## src/rtl/sopc_2_pio_in.sv

```systemverilog
// Avalon-MM input PIO: synchronized input bus, edge capture with level interrupt.
// Build option SOPC_PIO_IN_BIT_CLEAR_EN selects per-bit clear of edge_capture.
module sopc_2_pio_in #(
    parameter int WIDTH       = 17,
    parameter int SYNC_STAGES = 2,
    parameter int EDGE_TYPE   = 0
) (
    input  logic             clk,
    input  logic             reset_n,
    input  logic [1:0]       address,
    input  logic             chipselect,
    input  logic             write_n,
    input  logic [31:0]      writedata,
    input  logic             read_n,
    input  logic [WIDTH-1:0] in_port,
    output logic [31:0]      readdata,
    output logic             irq
);

    localparam logic [1:0] ADDR_DATA = 2'd0;
    localparam logic [1:0] ADDR_RSVD = 2'd1;
    localparam logic [1:0] ADDR_MASK = 2'd2;
    localparam logic [1:0] ADDR_EDGE = 2'd3;

    localparam logic [1:0] EDGE_SEL = 2'(EDGE_TYPE);

    localparam int              PRIME_W    = $clog2(SYNC_STAGES + 2);
    localparam logic [PRIME_W-1:0] PRIME_DONE = PRIME_W'(SYNC_STAGES + 1);

    logic [WIDTH-1:0]   sync_r [SYNC_STAGES];
    logic [WIDTH-1:0]   data_in_s;
    logic [WIDTH-1:0]   prev_r;
    logic [WIDTH-1:0]   edge_capture_r;
    logic [WIDTH-1:0]   irq_mask_r;
    logic [PRIME_W-1:0] prime_cnt_r;
    logic               primed_s;
    logic [WIDTH-1:0]   rise_s;
    logic [WIDTH-1:0]   fall_s;
    logic [WIDTH-1:0]   edge_raw_s;
    logic [WIDTH-1:0]   edge_s;
    logic [WIDTH-1:0]   clr_s;
    logic               wr_s;
    logic               rd_s;
    logic [31:0]        rd_mux_s;
    logic [31:0]        readdata_r;
    logic               irq_r;
    logic               unused_s;

    assign data_in_s = sync_r[SYNC_STAGES-1];
    assign wr_s      = chipselect & ~write_n;
    assign rd_s      = chipselect & ~read_n;
    assign rise_s    = data_in_s & ~prev_r;
    assign fall_s    = ~data_in_s & prev_r;
    assign primed_s  = (prime_cnt_r == PRIME_DONE);
    assign unused_s  = ^writedata;

    // Synchronizer chain; the last stage is the sampled data value.
    always_ff @(posedge clk or negedge reset_n) begin
        if (!reset_n) begin
            for (int i = 0; i < SYNC_STAGES; i++) begin
                sync_r[i] <= {WIDTH{1'b0}};
            end
        end else begin
            sync_r[0] <= in_port;
            for (int i = 1; i < SYNC_STAGES; i++) begin
                sync_r[i] <= sync_r[i-1];
            end
        end
    end

    // One-cycle delayed copy of the synchronized data for edge detection.
    always_ff @(posedge clk or negedge reset_n) begin
        if (!reset_n) begin
            prev_r <= {WIDTH{1'b0}};
        end else begin
            prev_r <= data_in_s;
        end
    end

    // Priming counter: holds off edge detection until the chain and prev hold real input.
    always_ff @(posedge clk or negedge reset_n) begin
        if (!reset_n) begin
            prime_cnt_r <= {PRIME_W{1'b0}};
        end else if (!primed_s) begin
            prime_cnt_r <= prime_cnt_r + PRIME_W'(1);
        end else begin
            prime_cnt_r <= prime_cnt_r;
        end
    end

    // Edge polarity selection, gated off while priming.
    always_comb begin
        edge_raw_s = {WIDTH{1'b0}};
        case (EDGE_SEL)
            2'd0:    edge_raw_s = rise_s;
            2'd1:    edge_raw_s = fall_s;
            2'd2:    edge_raw_s = rise_s | fall_s;
            default: edge_raw_s = rise_s;
        endcase
        if (primed_s) begin
            edge_s = edge_raw_s;
        end else begin
            edge_s = {WIDTH{1'b0}};
        end
    end

    // Clear vector for edge_capture writes.
    always_comb begin
        clr_s = {WIDTH{1'b0}};
        if (wr_s && (address == ADDR_EDGE)) begin
`ifdef SOPC_PIO_IN_BIT_CLEAR_EN
            clr_s = writedata[WIDTH-1:0];
`else
            clr_s = {WIDTH{1'b1}};
`endif
        end else begin
            clr_s = {WIDTH{1'b0}};
        end
    end

    // Edge capture: a new edge wins over a simultaneous clear.
    always_ff @(posedge clk or negedge reset_n) begin
        if (!reset_n) begin
            edge_capture_r <= {WIDTH{1'b0}};
        end else begin
            edge_capture_r <= (edge_capture_r & ~clr_s) | edge_s;
        end
    end

    // Interrupt mask register.
    always_ff @(posedge clk or negedge reset_n) begin
        if (!reset_n) begin
            irq_mask_r <= {WIDTH{1'b0}};
        end else if (wr_s && (address == ADDR_MASK)) begin
            irq_mask_r <= writedata[WIDTH-1:0];
        end else begin
            irq_mask_r <= irq_mask_r;
        end
    end

    // Registered level interrupt.
    always_ff @(posedge clk or negedge reset_n) begin
        if (!reset_n) begin
            irq_r <= 1'b0;
        end else begin
            irq_r <= |(edge_capture_r & irq_mask_r);
        end
    end

    // Read mux; values are taken before any same-cycle write lands.
    always_comb begin
        rd_mux_s = 32'd0;
        case (address)
            ADDR_DATA: rd_mux_s[WIDTH-1:0] = data_in_s;
            ADDR_RSVD: rd_mux_s = 32'd0;
            ADDR_MASK: rd_mux_s[WIDTH-1:0] = irq_mask_r;
            ADDR_EDGE: rd_mux_s[WIDTH-1:0] = edge_capture_r;
            default:   rd_mux_s = 32'd0;
        endcase
    end

    // Read data register, updated only on a read strobe.
    always_ff @(posedge clk or negedge reset_n) begin
        if (!reset_n) begin
            readdata_r <= 32'd0;
        end else if (rd_s) begin
            readdata_r <= rd_mux_s;
        end else begin
            readdata_r <= readdata_r;
        end
    end

    assign readdata = readdata_r;
    assign irq      = irq_r;

endmodule

```

## config.mk

```make
export PLATFORM = asap7
export DESIGN_NAME = sopc_2_pio_in
export DESIGN_NICKNAME = d
export VERILOG_FILES = /design/src/rtl/sopc_2_pio_in.sv
export SDC_FILE = /design/constraint.sdc
export NUM_CORES = 1
export LEC_CHECK = 0
export BUFFER_PORTS_ARGS = -buffer_cell BUFx3_ASAP7_75t_R
export CAP_MARGIN = 20
export CORE_MARGIN = 1
export CORE_UTILIZATION = 52
export CORNER = BC
export CTS_BUF_LIST = BUFx4_ASAP7_75t_R
export CTS_CLUSTER_SIZE = 12
export DETAILED_ROUTE_END_ITERATION = 10
export HOLD_SLACK_MARGIN = 5.0
export PLACE_DENSITY = 0.79
export SYNTH_ARGS = -nofsm -noshare
export SYNTH_HDL_FRONTEND = slang
export SYNTH_SLANG_ARGS = --single-unit
```

## constraint.sdc

```tcl
# times in ps, capacitances in fF
create_clock -name clk -period 120 [get_ports clk]
set_clock_uncertainty 5 [all_clocks]
set_input_delay 12 -clock clk [delete_from_list [all_inputs] [get_ports clk]]
set_output_delay 12 -clock clk [all_outputs]
set_load 5 [all_outputs]
```

After elaboration in Yosys (flattened, before gate mapping)
Index checks and enable logic that the tools add are counted.
Storage, ports and cells
  flip-flop bits (word level): 105
  bits in latches: 0
  RAM bits: 0
  memory bits (read-only): 0
  bits of input ports: 56
  word-level logic and storage cells: 30
  memories: 0
Cells by class
  add/sub/neg operators: 1
  multiply operators: 0
  divide/modulo/power cells: 0
  magnitude comparators: 0
  equality and inequality tests: 4
  shift operators: 0
  mux-type cells: 3
  bitwise logic cells: 10
  reduce and logical (&&, ||, !) cells: 4
Operator list (count)
  $pmux 17 s4: 1
  $and 17x17->17: 3
  $mux 17: 2
  $not 17->17: 2
  $or 17x17->17: 1
  $reduce_or 17->1: 1
  $eq 2x2->1 const B: 3
  $add 2x1->2 const B: 1
  $and 1x1->1: 2
  $eq 2x1->1 const B: 1
  $logic_and 1x1->1: 2
  $logic_not 2->1: 1
  $not 1->1: 2

Longest topological paths before layout
Gate-level depths: netlist of the first run.
  word-level depth: 7
  gate-level depth with buffers: 5
  gate-level depth less buffers: 3

Least setup slack after synthesis of the first run
OpenSTA, ideal clock, no wires.
  path type: register -> register
  from: register prime_cnt_r[1]
  to: register edge_capture_r[14]
  arrival: 110.8 ps
  required time: 100.1 ps
  path slack: -10.7 ps
  stages on the path, launching flop included: 4
  buffers on the path: 1
  period minus slack after synthesis: 130.7 ps
  cells stage by stage: DFFASRHQNx1 -> NOR2x1 -> BUFx2 -> AO32x1
On the way
  longest elaborated chain between the ends: 3
RTL lines
  from (decl): RTL line 35  | logic [PRIME_W-1:0] prime_cnt_r;
  from (signal assigned): RTL line 83  | prime_cnt_r <= {PRIME_W{1'b0}};
  from (signal assigned): RTL line 85  | prime_cnt_r <= prime_cnt_r + PRIME_W'(1);
  from (signal assigned): RTL line 87  | prime_cnt_r <= prime_cnt_r;
  $eq 2x2->1: RTL line 54  | assign primed_s = (prime_cnt_r == PRIME_DONE);
  $mux 17: RTL line 100  | if (primed_s) begin
  $or 17x17->17: RTL line 126  | edge_capture_r <= (edge_capture_r & ~clr_s) | edge_s;
  to (signal assigned): RTL line 124  | edge_capture_r <= {WIDTH{1'b0}};
  to (signal assigned): RTL line 126
  to (decl): RTL line 33  | logic [WIDTH-1:0] edge_capture_r;
Every way passes these cells.
A chain may end at the register's enable or synchronous reset.

Worst setup path after layout of the first run
  from: register readdata_r[2], in the netlist readdata[2]
  to: output readdata[2]
RTL lines
  from (decl): RTL line 45  | logic [31:0] readdata_r;
  from (signal assigned): RTL line 167  | readdata_r <= rd_mux_s;
  from (signal assigned): RTL line 169  | readdata_r <= readdata_r;
  to (decl): RTL line 16  | output logic [31:0] readdata,
No word-level cell between the ends.

==> qor.txt, run 1 <==
Crit path required time: 103 ps
Post-route DRC: 0
Dpl hpwl: 859 um
PnR worst setup slack: -18.8 ps
Remaining global-route overflow: 0
Clock latency on the worst-skew pair: 51 ps
Synthesized flop and latch total: 105
Port-buffer cells: 58
DP Area: 78.0 um^2
Slew HR: 80.6%
Chip height: 13.2 um
Worst Max-Slew Pin Slew: 62.2 ps
Most frequent cells in the layout: BUFx2, BUFx3, DFFASRHQNx1, TIEHIx1, INVx1
Largest net degree at the start of global routing: 38
Number of maximum-capacitance violations: 0
GPL Wtd Cong: 0.570
CP Data Arrival Time: 122 ps
Io pins: 89
Die area: 173 um^2
Avg Cell Area, Syn: 0.166 um^2
Final worst path period share: 116%
Sequential-to-total area share from yosys stat: 61.6%
Synth unique cells: 21
Synth Instances: 389
Setup slack, reg-to-reg: -10 ps
Post-detailed-route wirelength per cell: 1.72 um
Post-Place Worst Slack: -8.55 ps
Row cnt: 41
Htree depth: 3
Unrepaired setup endpoints after global routing: yes
Peak supply drop: 15400 uV
Hold crit path type: in -> reg
Final Cell Area: 92.7 um^2
Drt total wl: 1430 um
Fmax: 7200 MHz
First-pass DRT Iterations: 4
Via density: 5.97
Final nets: 802
Pins Over Slew Limit: 0
Status: complete, but fails checks
Clock sinks: 105
Vias: 4974
PD cells: 31000 mW/mm^2
Leading cell type in the layout, fill and taps excluded: BUFx2
# setup viols final: 53
Antenna cells: 0
Worst-path clk slew: 25 ps
Final min period: 139 ps
Setup_tns: -417 ps
Root buffer cell: BUFx4
Failing checks: negative setup slack
Core area: 123 um^2
First-pass GRT wire length: 2300 um
Startpoint types: register
CTS tree: done
Final hold violations: 0
First DRT Iteration DRCs: 131
YS warnings: 1
CTS Buf Count: 9
Crit end category: output port
Max FO, Critical Path: 2
Crit Path Class: reg -> out
Starting Density: 52.5%
GRT Total Usage: 10.2%
Max Root-Sink Buffers: 2
Vias in the first global route: 4702
Hold slack: 6.96 ps
Antenna Nets Post-Route: 0
Layout area overhead: 43.4%
Die Width: 13.2 um
Post-Syn Area: 64.7 um^2
Ratio of cells with drive above 1 in the final layout: 42.9%
Leakage power figure: 41.7 nW
Final core occ: 75.3%
[flip-flops by register name, summed over array words and instances (netlist names)]
signal	cells
sync_r	17
irq	1
readdata	17
prime_cnt_r	2
data_in_s	17
prev_r	17
edge_capture_r	17
irq_mask_r	17
[Yosys cell counts]
| library cell | count | area, um^2 |
|---|---|---|
| DFFASRHQNx1 | 105 | 39.8 |
| INVx1 | 90 | 3.94 |
| AO21x1 | 34 | 2.97 |
| BUFx2 | 29 | 2.11 |
| NAND2x1 | 21 | 1.84 |
| NOR2x1 | 18 | 1.57 |
| AND5x1 | 17 | 1.98 |
| AO32x1 | 17 | 1.98 |
| OA211x2 | 17 | 1.98 |
| OA31x2 | 17 | 3.72 |
| OAI22x1 | 7 | 1.02 |
| BUFx6f | 4 | 0.583 |
| INVx2 | 3 | 0.175 |
| OR3x1 | 2 | 0.175 |
| OR4x2 | 2 | 0.233 |
| BUFx3 | 1 | 0.0875 |
| BUFx4f | 1 | 0.117 |
| OA222x2 | 1 | 0.175 |
| OR4x1 | 1 | 0.102 |
| TIEHIx1 | 1 | 0.0437 |
| TIELOx1 | 1 | 0.0437 |
[report_power, final]
group	switching, mW	internal [mW]
logic	0.392	0.449
registers	0.0979	1.24
clock network	0.474	0.223
[layout make-up]
| type | instances | area (um^2) |
|---|---|---|
| clock buffer | 9 | 0.919 |
| clock inverter | 7 | 0.642 |
| fill | 498 | 30.4 |
| inverter | 93 | 4.13 |
| multi-input combinational | 154 | 17.9 |
| sequential | 105 | 39.8 |
| tap | 82 | 2.39 |
| tie | 120 | 5.25 |
| timing repair buffer | 263 | 21.7 |
[routing by layer]
metal	up-vias	global-route usage, %	wire length, um
M3	411	22.4	785
M1	1864	-	-
M5	0	3.34	54
M4	53	2.41	160
M2	2646	21.8	433
M6	0	0	0
M7	-	0	0
[path summary, 6_finish.rpt]
| check | end | cells after the start | startpoint |
|---|---|---|---|
| max in group asynchronous | sync_r[26]$_DFF_PN0_ | 7 | reset_n |
| min | irq_mask_r[7]$_DFFE_PN0P_ | 5 | writedata[7] |
| min reg2reg | data_in_s[0]$_DFF_PN0_ | 1 | sync_r[17]$_DFF_PN0_ |
| max | readdata[2] | 2 | readdata[2]$_DFFE_PN0P_ |
| max reg2reg | irq$_DFF_PN0_ | 4 | irq_mask_r[15]$_DFFE_PN0P_ |
| min in group asynchronous | data_in_s[5]$_DFF_PN0_ | 6 | reset_n |
[critical path, cell delays in order (launching register included)]
cell and delay [ps]:
DFFASRHQNx1 42, INVx1 11, BUFx3 18
[cell families (layout without fill, tap and decap cells)]
| kind of cell | Yosys count | after routing | share of synthesized area (%) |
|---|---|---|---|
| other | 2 | 120 | 0.135 |
| buffers and inverters | 128 | 372 | 10.8 |
| AO/OA/AOI/OAI | 93 | 93 | 18.3 |
| AND/OR/NAND/NOR | 61 | 61 | 9.13 |
| flip-flops | 105 | 105 | 61.6 |
[repair_timing]
action	CTS	global route
setup buffers	21	10
hold buffers	137	4
setup endpoints to repair	36	51
endpoints found under the hold margin	143	2
cloned	0	1
pin swaps	41	1
gates resized for setup	0	3
[stage by stage]
stage                     power (mW)  std cells
after detailed placement        2.00        644
after CTS                       2.81        818
after global routing            2.95        833
after floorplan                 1.80        507
after global placement          1.98        644
final                           2.87        833
(Power assumes the default switching activity.)
==> inputs of run 2 (changes only) <==
--- a/config.mk
+++ b/config.mk
@@ -8,13 +8,13 @@
 export BUFFER_PORTS_ARGS = -buffer_cell BUFx3_ASAP7_75t_R
 export CAP_MARGIN = 20
 export CORE_MARGIN = 1
-export CORE_UTILIZATION = 52
+export CORE_UTILIZATION = 51
 export CORNER = BC
-export CTS_BUF_LIST = BUFx4_ASAP7_75t_R
 export CTS_CLUSTER_SIZE = 12
 export DETAILED_ROUTE_END_ITERATION = 10
+export GPL_TIMING_DRIVEN = 0
 export HOLD_SLACK_MARGIN = 5.0
-export PLACE_DENSITY = 0.79
+export PLACE_DENSITY = 0.78
 export SYNTH_ARGS = -nofsm -noshare
 export SYNTH_HDL_FRONTEND = slang
 export SYNTH_SLANG_ARGS = --single-unit
==> qor.txt, run 2 (synthesized netlist as in run 1, its figures left out) <==
Setup_tns: -468 ps (was -417 ps)
CP Data Arrival Time: 120 ps (was 122 ps)
Largest net degree at the start of global routing: 64 (was 38)
Via density: 6.09 (was 5.97)
Post-route DRC: 0 (unchanged)
Remaining global-route overflow: 0 (unchanged)
DP Area: 77.6 um^2 (was 78.0 um^2)
Register-to-Register Path Depth: 3 (was 4)
Slew HR: 53.5% (was 80.6%)
Drt total wl: 1520 um (was 1430 um)
Max FO, Critical Path: 2 (unchanged)
Filler Cells Inserted: 499 (was 498)
Peak supply drop: 17900 uV (was 15400 uV)
Seq. cell area: 39.8 um^2 (unchanged)
Htree depth: 3 (unchanged)
Most frequent cells in the layout: BUFx2, DFFASRHQNx1, TIEHIx1, BUFx3, INVx1 (was BUFx2, BUFx3, DFFASRHQNx1, TIEHIx1, INVx1)
Leading cell type in the layout, fill and taps excluded: BUFx2 (unchanged)
# setup viols final: 52 (was 53)
Unrepaired setup endpoints after global routing: yes (unchanged)
Failing checks: negative setup slack (unchanged)
Crit Path Class: reg -> out (unchanged)
Final nets: 817 (was 802)
Die area: 176 um^2 (was 173 um^2)
Io pins: 89 (unchanged)
Die Width: 13.3 um (was 13.2 um)
Layout area overhead: 44.7% (was 43.4%)
First-pass GRT wire length: 2250 um (was 2300 um)
Crit path cell chain: INVx1 -> BUFx3 (unchanged)
Chip height: 13.3 um (was 13.2 um)
Clock sinks: 105 (unchanged)
Slowest stage delay, CP: 42 ps (about the same)
Number of maximum-capacitance violations: 0 (unchanged)
Core area: 124 um^2 (was 123 um^2)
First-pass DRT Iterations: 4 (unchanged)
First DRT Iteration DRCs: 131 (unchanged)
Final Cell Area: 93.5 um^2 (was 92.7 um^2)
PD cells: 31000 mW/mm^2 (about the same)
Dpl hpwl: 859 um (about the same)
Vias: 5159 (was 4974)
CTS Buf Count: 9 (unchanged)
Port-buffer cells: 56 (was 58)
Final hold violations: 0 (unchanged)
Worst-path clk slew: 24 ps (was 25 ps)
Antenna cells: 0 (unchanged)
Final worst path period share: 115% (was 116%)
Antenna Nets Post-Route: 0 (unchanged)
PnR worst setup slack: -17.4 ps (was -18.8 ps)
GPL Wtd Cong: 0.573 (was 0.570)
Crit path buffers/inverters: 2 (unchanged)
Combined area of the multi-input logic cells: 17.9 um^2 (about the same)
Ratio of cells with drive above 1 in the final layout: 44.3% (was 42.9%)
Startpoint types: register (unchanged)
Pins Over Slew Limit: 0 (unchanged)
Crit end category: output port (unchanged)
CP max-delay cell: DFFASRHQNx1 (unchanged)
Post-Place Worst Slack: -22.3 ps (was -8.55 ps)
Final core occ: 75.2% (was 75.3%)
Status: complete, but fails checks (unchanged)
Final min period: 137 ps (was 139 ps)
CTS tree: done (unchanged)
Hold crit path type: in -> reg (unchanged)
Starting Density: 52.0% (was 52.5%)
Vias in the first global route: 4666 (was 4702)
GRT Total Usage: 9.96% (was 10.2%)
Post-detailed-route wirelength per cell: 1.80 um (was 1.72 um)
Max Root-Sink Buffers: 2 (unchanged)
Row cnt: 41 (unchanged)
Hold-critical path depth: 5 (unchanged)
Hold slack: 4.33 ps (was 6.96 ps)
Crit path required time: 103 ps (about the same)
Clock latency on the worst-skew pair: 50 ps (was 51 ps)
Root buffer cell: BUFx4 (unchanged)
Crit path depth: 2 (unchanged)
Leakage power figure: 42.6 nW (was 41.7 nW)
Worst Max-Slew Pin Slew: 149 ps (was 62.2 ps)
Delay-heaviest family, CP: flip-flops (unchanged)
Fmax: 7280 MHz (was 7200 MHz)
[run 2: cell count changes in the layout (fill, tap and decap cells not counted), sizes merged]
cell and delta:
INV -3, BUF +17
[run 2: final cells by class]
type	instances	area share [%]
Sequential cell	105	42.5
Inverter	93	4.44
Tie cell	120	5.61
Clock inverter	4	0.358
Multi-Input combinational cell	154	19.2
Clock buffer	11	1.31
Tap cell	82	2.56
Timing Repair Buffer	243	20.8
Buffer	35	3.20
[run 2: worst paths after layout]
| kind | start | to | slack (ps) |
|---|---|---|---|
| worst max-delay path | readdata[4]$_DFFE_PN0P_ | readdata[4] | -17 |
| worst min register to register | sync_r[24]$_DFF_PN0_ | data_in_s[7]$_DFF_PN0_ | 25 |
| worst min-delay path | read_n | readdata[1]$_DFFE_PN0P_ | 4 |
| min in group asynchronous | reset_n | readdata[16]$_DFFE_PN0P_ | 13 |
| worst max register to register | prime_cnt_r[1]$_DFFE_PN0N_ | edge_capture_r[8]$_DFF_PN0_ | -8 |
| max in group asynchronous | reset_n | edge_capture_r[3]$_DFF_PN0_ | 52 |
[run 2: where the power goes]
| part | leakage, nW | internal [mW] | switching (mW) | total [mW] |
|---|---|---|---|---|
| clock | 1.20 | 0.268 | 0.447 | 0.715 |
| combinational | 28.8 | 0.449 | 0.393 | 0.843 |
| sequential | 12.6 | 1.24 | 0.103 | 1.34 |
[run 2: what timing repair did]
item                       in CTS  in global routing
setup endpoints to repair      50                 53
hold buffers                  138                 12
hold endpoints to repair       83                 16
gates cloned                    0                  1
resized for setup               5                  8
setup buffers                  26                 12
pin swaps                      47                 12
[run 2: metrics by stage]
step	power [mW]	cells
final	2.90	847
after floorplan	1.80	507
after global routing	2.96	847
after detailed placement	1.98	646
after CTS	2.81	825
after global placement	1.96	645
[run 2: per-layer routing]
metal	wire length [um]	track usage [%]	vias to the layer above
M6	0	0	0
M5	59	3.66	0
M3	816	21.2	473
M2	469	21.7	2733
M7	0	0	-
M1	-	-	1893
M4	175	2.50	60
[run 2: worst min-delay path, stage by stage]
cell	delay [ps]
BUFx2	10
BUFx3	11
INVx2	9
AO21x1	16
OA31x2	16
==> inputs of run 3 (changes only) <==
--- a/config.mk
+++ b/config.mk
@@ -5,6 +5,7 @@
 export SDC_FILE = /design/constraint.sdc
 export NUM_CORES = 1
 export LEC_CHECK = 0
+export ABC_AREA = 1
 export BUFFER_PORTS_ARGS = -buffer_cell BUFx3_ASAP7_75t_R
 export CAP_MARGIN = 20
 export CORE_MARGIN = 1
==> qor.txt, run 3 <==
Status: complete, but fails checks (unchanged)
Failing checks: negative setup slack (unchanged)
Post-Place Worst Slack: -27.2 ps (was -22.3 ps)
Vias in the first global route: 4572 (was 4666)
Placed instance count: 657 (was 646)
Antenna cells: 0 (unchanged)
Dpl hpwl: 772 um (was 859 um)
DP Area: 77.1 um^2 (was 77.6 um^2)
Via density: 5.63 (was 6.09)
CP max-delay cell: DFFASRHQNx1 (unchanged)
First-pass GRT wire length: 2130 um (was 2250 um)
CTS Buf Count: 9 (unchanged)
Sw Share: 30.7% (was 32.6%)
Chip height: 13.2 um (was 13.3 um)
Synth area leader: DFFASRHQNx1 (unchanged)
Crit path cell chain: INVx1 -> BUFx3 (unchanged)
Hold slack: 9.65 ps (was 4.33 ps)
Clock sinks: 105 (unchanged)
Post-detailed-route wirelength per cell: 1.54 um (was 1.80 um)
Final min period: 142 ps (was 137 ps)
Synth top area share: 62.1% (was 61.6%)
Clock power share: 28.3% (was 24.7%)
GPL Wtd Cong: 0.527 (was 0.573)
Final core occ: 76.2% (was 75.2%)
Filler Cells Inserted: 574 (was 499)
Vias: 4898 (was 5159)
Hold crit path type: in -> reg (unchanged)
Sequential-to-total area share from yosys stat: 62.1% (was 61.6%)
Most frequent cells in the layout: BUFx2, DFFASRHQNx1, TIEHIx1, INVx1, BUFx3 (was BUFx2, DFFASRHQNx1, TIEHIx1, BUFx3, INVx1)
Comb pwr share: 28.7% (was 29.1%)
Post-route DRC: 0 (unchanged)
PD cells: 32600 mW/mm^2 (was 31000 mW/mm^2)
Fmax: 7070 MHz (was 7280 MHz)
Leakage power figure: 45.9 nW (was 42.6 nW)
Post-Syn Area: 64.1 um^2 (was 64.7 um^2)
Slew HR: 42.0% (was 53.5%)
Max Root-Sink Buffers: 2 (unchanged)
PnR worst setup slack: -21.5 ps (was -17.4 ps)
Synth Flop Type: DFFASRHQNx1 (unchanged)
YS warnings: 1 (unchanged)
Sequential share of power: 43.0% (was 46.3%)
Max FO, Critical Path: 2 (unchanged)
Crit path required time: 103 ps (about the same)
Antenna Nets Post-Route: 0 (unchanged)
Layout area overhead: 47.2% (was 44.7%)
Final nets: 840 (was 817)
CP Data Arrival Time: 125 ps (was 120 ps)
Htree depth: 3 (unchanged)
Die area: 174 um^2 (was 176 um^2)
Leading cell type in the layout, fill and taps excluded: BUFx2 (unchanged)
Die Width: 13.2 um (was 13.3 um)
Slowest stage delay, CP: 47 ps (was 42 ps)
Largest net degree at the start of global routing: 58 (was 64)
First-pass DRT Iterations: 4 (unchanged)
Avg Cell Area, Syn: 0.161 um^2 (was 0.166 um^2)
Remaining global-route overflow: 0 (unchanged)
Crit end category: output port (unchanged)
Root buffer cell: BUFx4 (unchanged)
GRT Total Usage: 9.47% (was 9.96%)
Core area: 124 um^2 (about the same)
Drt total wl: 1340 um (was 1520 um)
Final hold violations: 0 (unchanged)
Post-Layout Cell Count: 870 (was 847)
Ratio of cells with drive above 1 in the final layout: 41.2% (was 44.3%)
Worst Max-Slew Pin Slew: 186 ps (was 149 ps)
Setup_tns: -558 ps (was -468 ps)
Worst-path clk slew: 21 ps (was 24 ps)
Dominant cells by area after synthesis: DFFASRHQNx1, INVx1, AOI22x1 (was DFFASRHQNx1, INVx1, OA31x2)
Net Switching: 947 uW (was 944 uW)
Share of async-settable or async-resettable flops after synthesis: 100% (unchanged)
Count leader, synth: DFFASRHQNx1 (unchanged)
Final worst path period share: 118% (was 115%)
Synth unique cells: 25 (was 21)
Int Pwr: 2.13 mW (was 1.95 mW)
Synth Instances: 398 (was 389)
Starting Density: 51.8% (was 52.0%)
Synth cell count leaders: DFFASRHQNx1, INVx1, AOI22x1, NOR2x1, NAND2x1 (was DFFASRHQNx1, INVx1, AO21x1, BUFx2, NAND2x1)
Io pins: 89 (unchanged)
Number of maximum-capacitance violations: 0 (unchanged)
CTS tree: done (unchanged)
Startpoint types: register (unchanged)
Port-buffer cells: 58 (was 56)
Pins Over Slew Limit: 0 (unchanged)
Row cnt: 41 (unchanged)
Unrepaired setup endpoints after global routing: yes (unchanged)
# setup viols final: 36 (was 52)
First DRT Iteration DRCs: 75 (was 131)
Crit Path Class: reg -> out (unchanged)
PnR Total Power: 3.08 mW (was 2.90 mW)
Clock latency on the worst-skew pair: 49 ps (was 50 ps)
Final Cell Area: 94.3 um^2 (was 93.5 um^2)
Synthesized flop and latch total: 105 (unchanged)
Peak supply drop: 20100 uV (was 17900 uV)
-- run 3: cell types whose count changed after synthesis, moves of 17 or more --
cell	change
OA31x2	-17
OA21x2	+17
AOI22x1	+28
OA211x2	-17
AND5x1	-17
AO32x1	-17
AND3x1	+17
-- run 3: worst paths after layout --
path	start	to	slack [ps]	cells after the start
worst min register to register	sync_r[29]$_DFF_PN0_	data_in_s[12]$_DFF_PN0_	23	1
max in group asynchronous	reset_n	readdata[11]$_DFFE_PN0P_	39	5
min in group asynchronous	reset_n	readdata[2]$_DFFE_PN0P_	11	6
worst min-delay path	read_n	readdata[1]$_DFFE_PN0P_	10	5
worst max-delay path	readdata[0]$_DFFE_PN0P_	readdata[0]	-22	2
worst max register to register	prime_cnt_r[0]$_DFFE_PN0N_	edge_capture_r[2]$_DFF_PN0_	-15	4
-- run 3: logic make-up after synthesis --
group	Yosys count	synth area share [%]
compound gates	84	15.5
flops	105	62.1
simple gates	79	11.1
other cells	2	0.137
buf+inv	128	11.1
-- run 3: power by group through the flow --
stage                     clock (mW)  combinational, mW  sequential [mW]
after floorplan                    0              0.471             1.35
after CTS                      0.874              0.843             1.32
final                          0.872              0.884             1.32
after global placement             0              0.620             1.37
after detailed placement           0              0.630             1.37
after global routing           0.911              0.922             1.33
-- run 3: worst max-delay path: cells and delay by family, from the launching register on --
family / cells / cell delay, ps
flops: 1 / 47
buf+inv: 2 / 27
-- run 3: timing repair --
| action | CTS | global route |
|---|---|---|
| hold buffers | 143 | 22 |
| gates cloned | 1 | 0 |
| resized for setup | 3 | 1 |
| endpoints found under the hold margin | 99 | 8 |
| setup buffers | 28 | 4 |
| pin swaps | 4 | 2 |
| setup endpoints to repair | 37 | 37 |
-- run 3: final cells by class --
cell class / count / area (um^2) / share of cell area (%)
Sequential cell: 105 / 39.8 / 42.2
Timing Repair Buffer: 257 / 20.4 / 21.7
Multi-Input combinational cell: 163 / 17.1 / 18.1
Tie cell: 120 / 5.25 / 5.56
Inverter: 102 / 4.52 / 4.79
Buffer: 26 / 2.70 / 2.86
Tap cell: 82 / 2.39 / 2.53
Clock buffer: 15 / 2.14 / 2.27
-- run 3: metal layers --
layer | global-route usage (%) | vias up | wire (um)
M6 | 0 | 0 | 0
M1 | - | 1857 | -
M4 | 2.19 | 60 | 128
M2 | 20.7 | 2646 | 436
M3 | 20.1 | 335 | 722
M7 | 0 | - | 0
M5 | 3.61 | 0 | 51
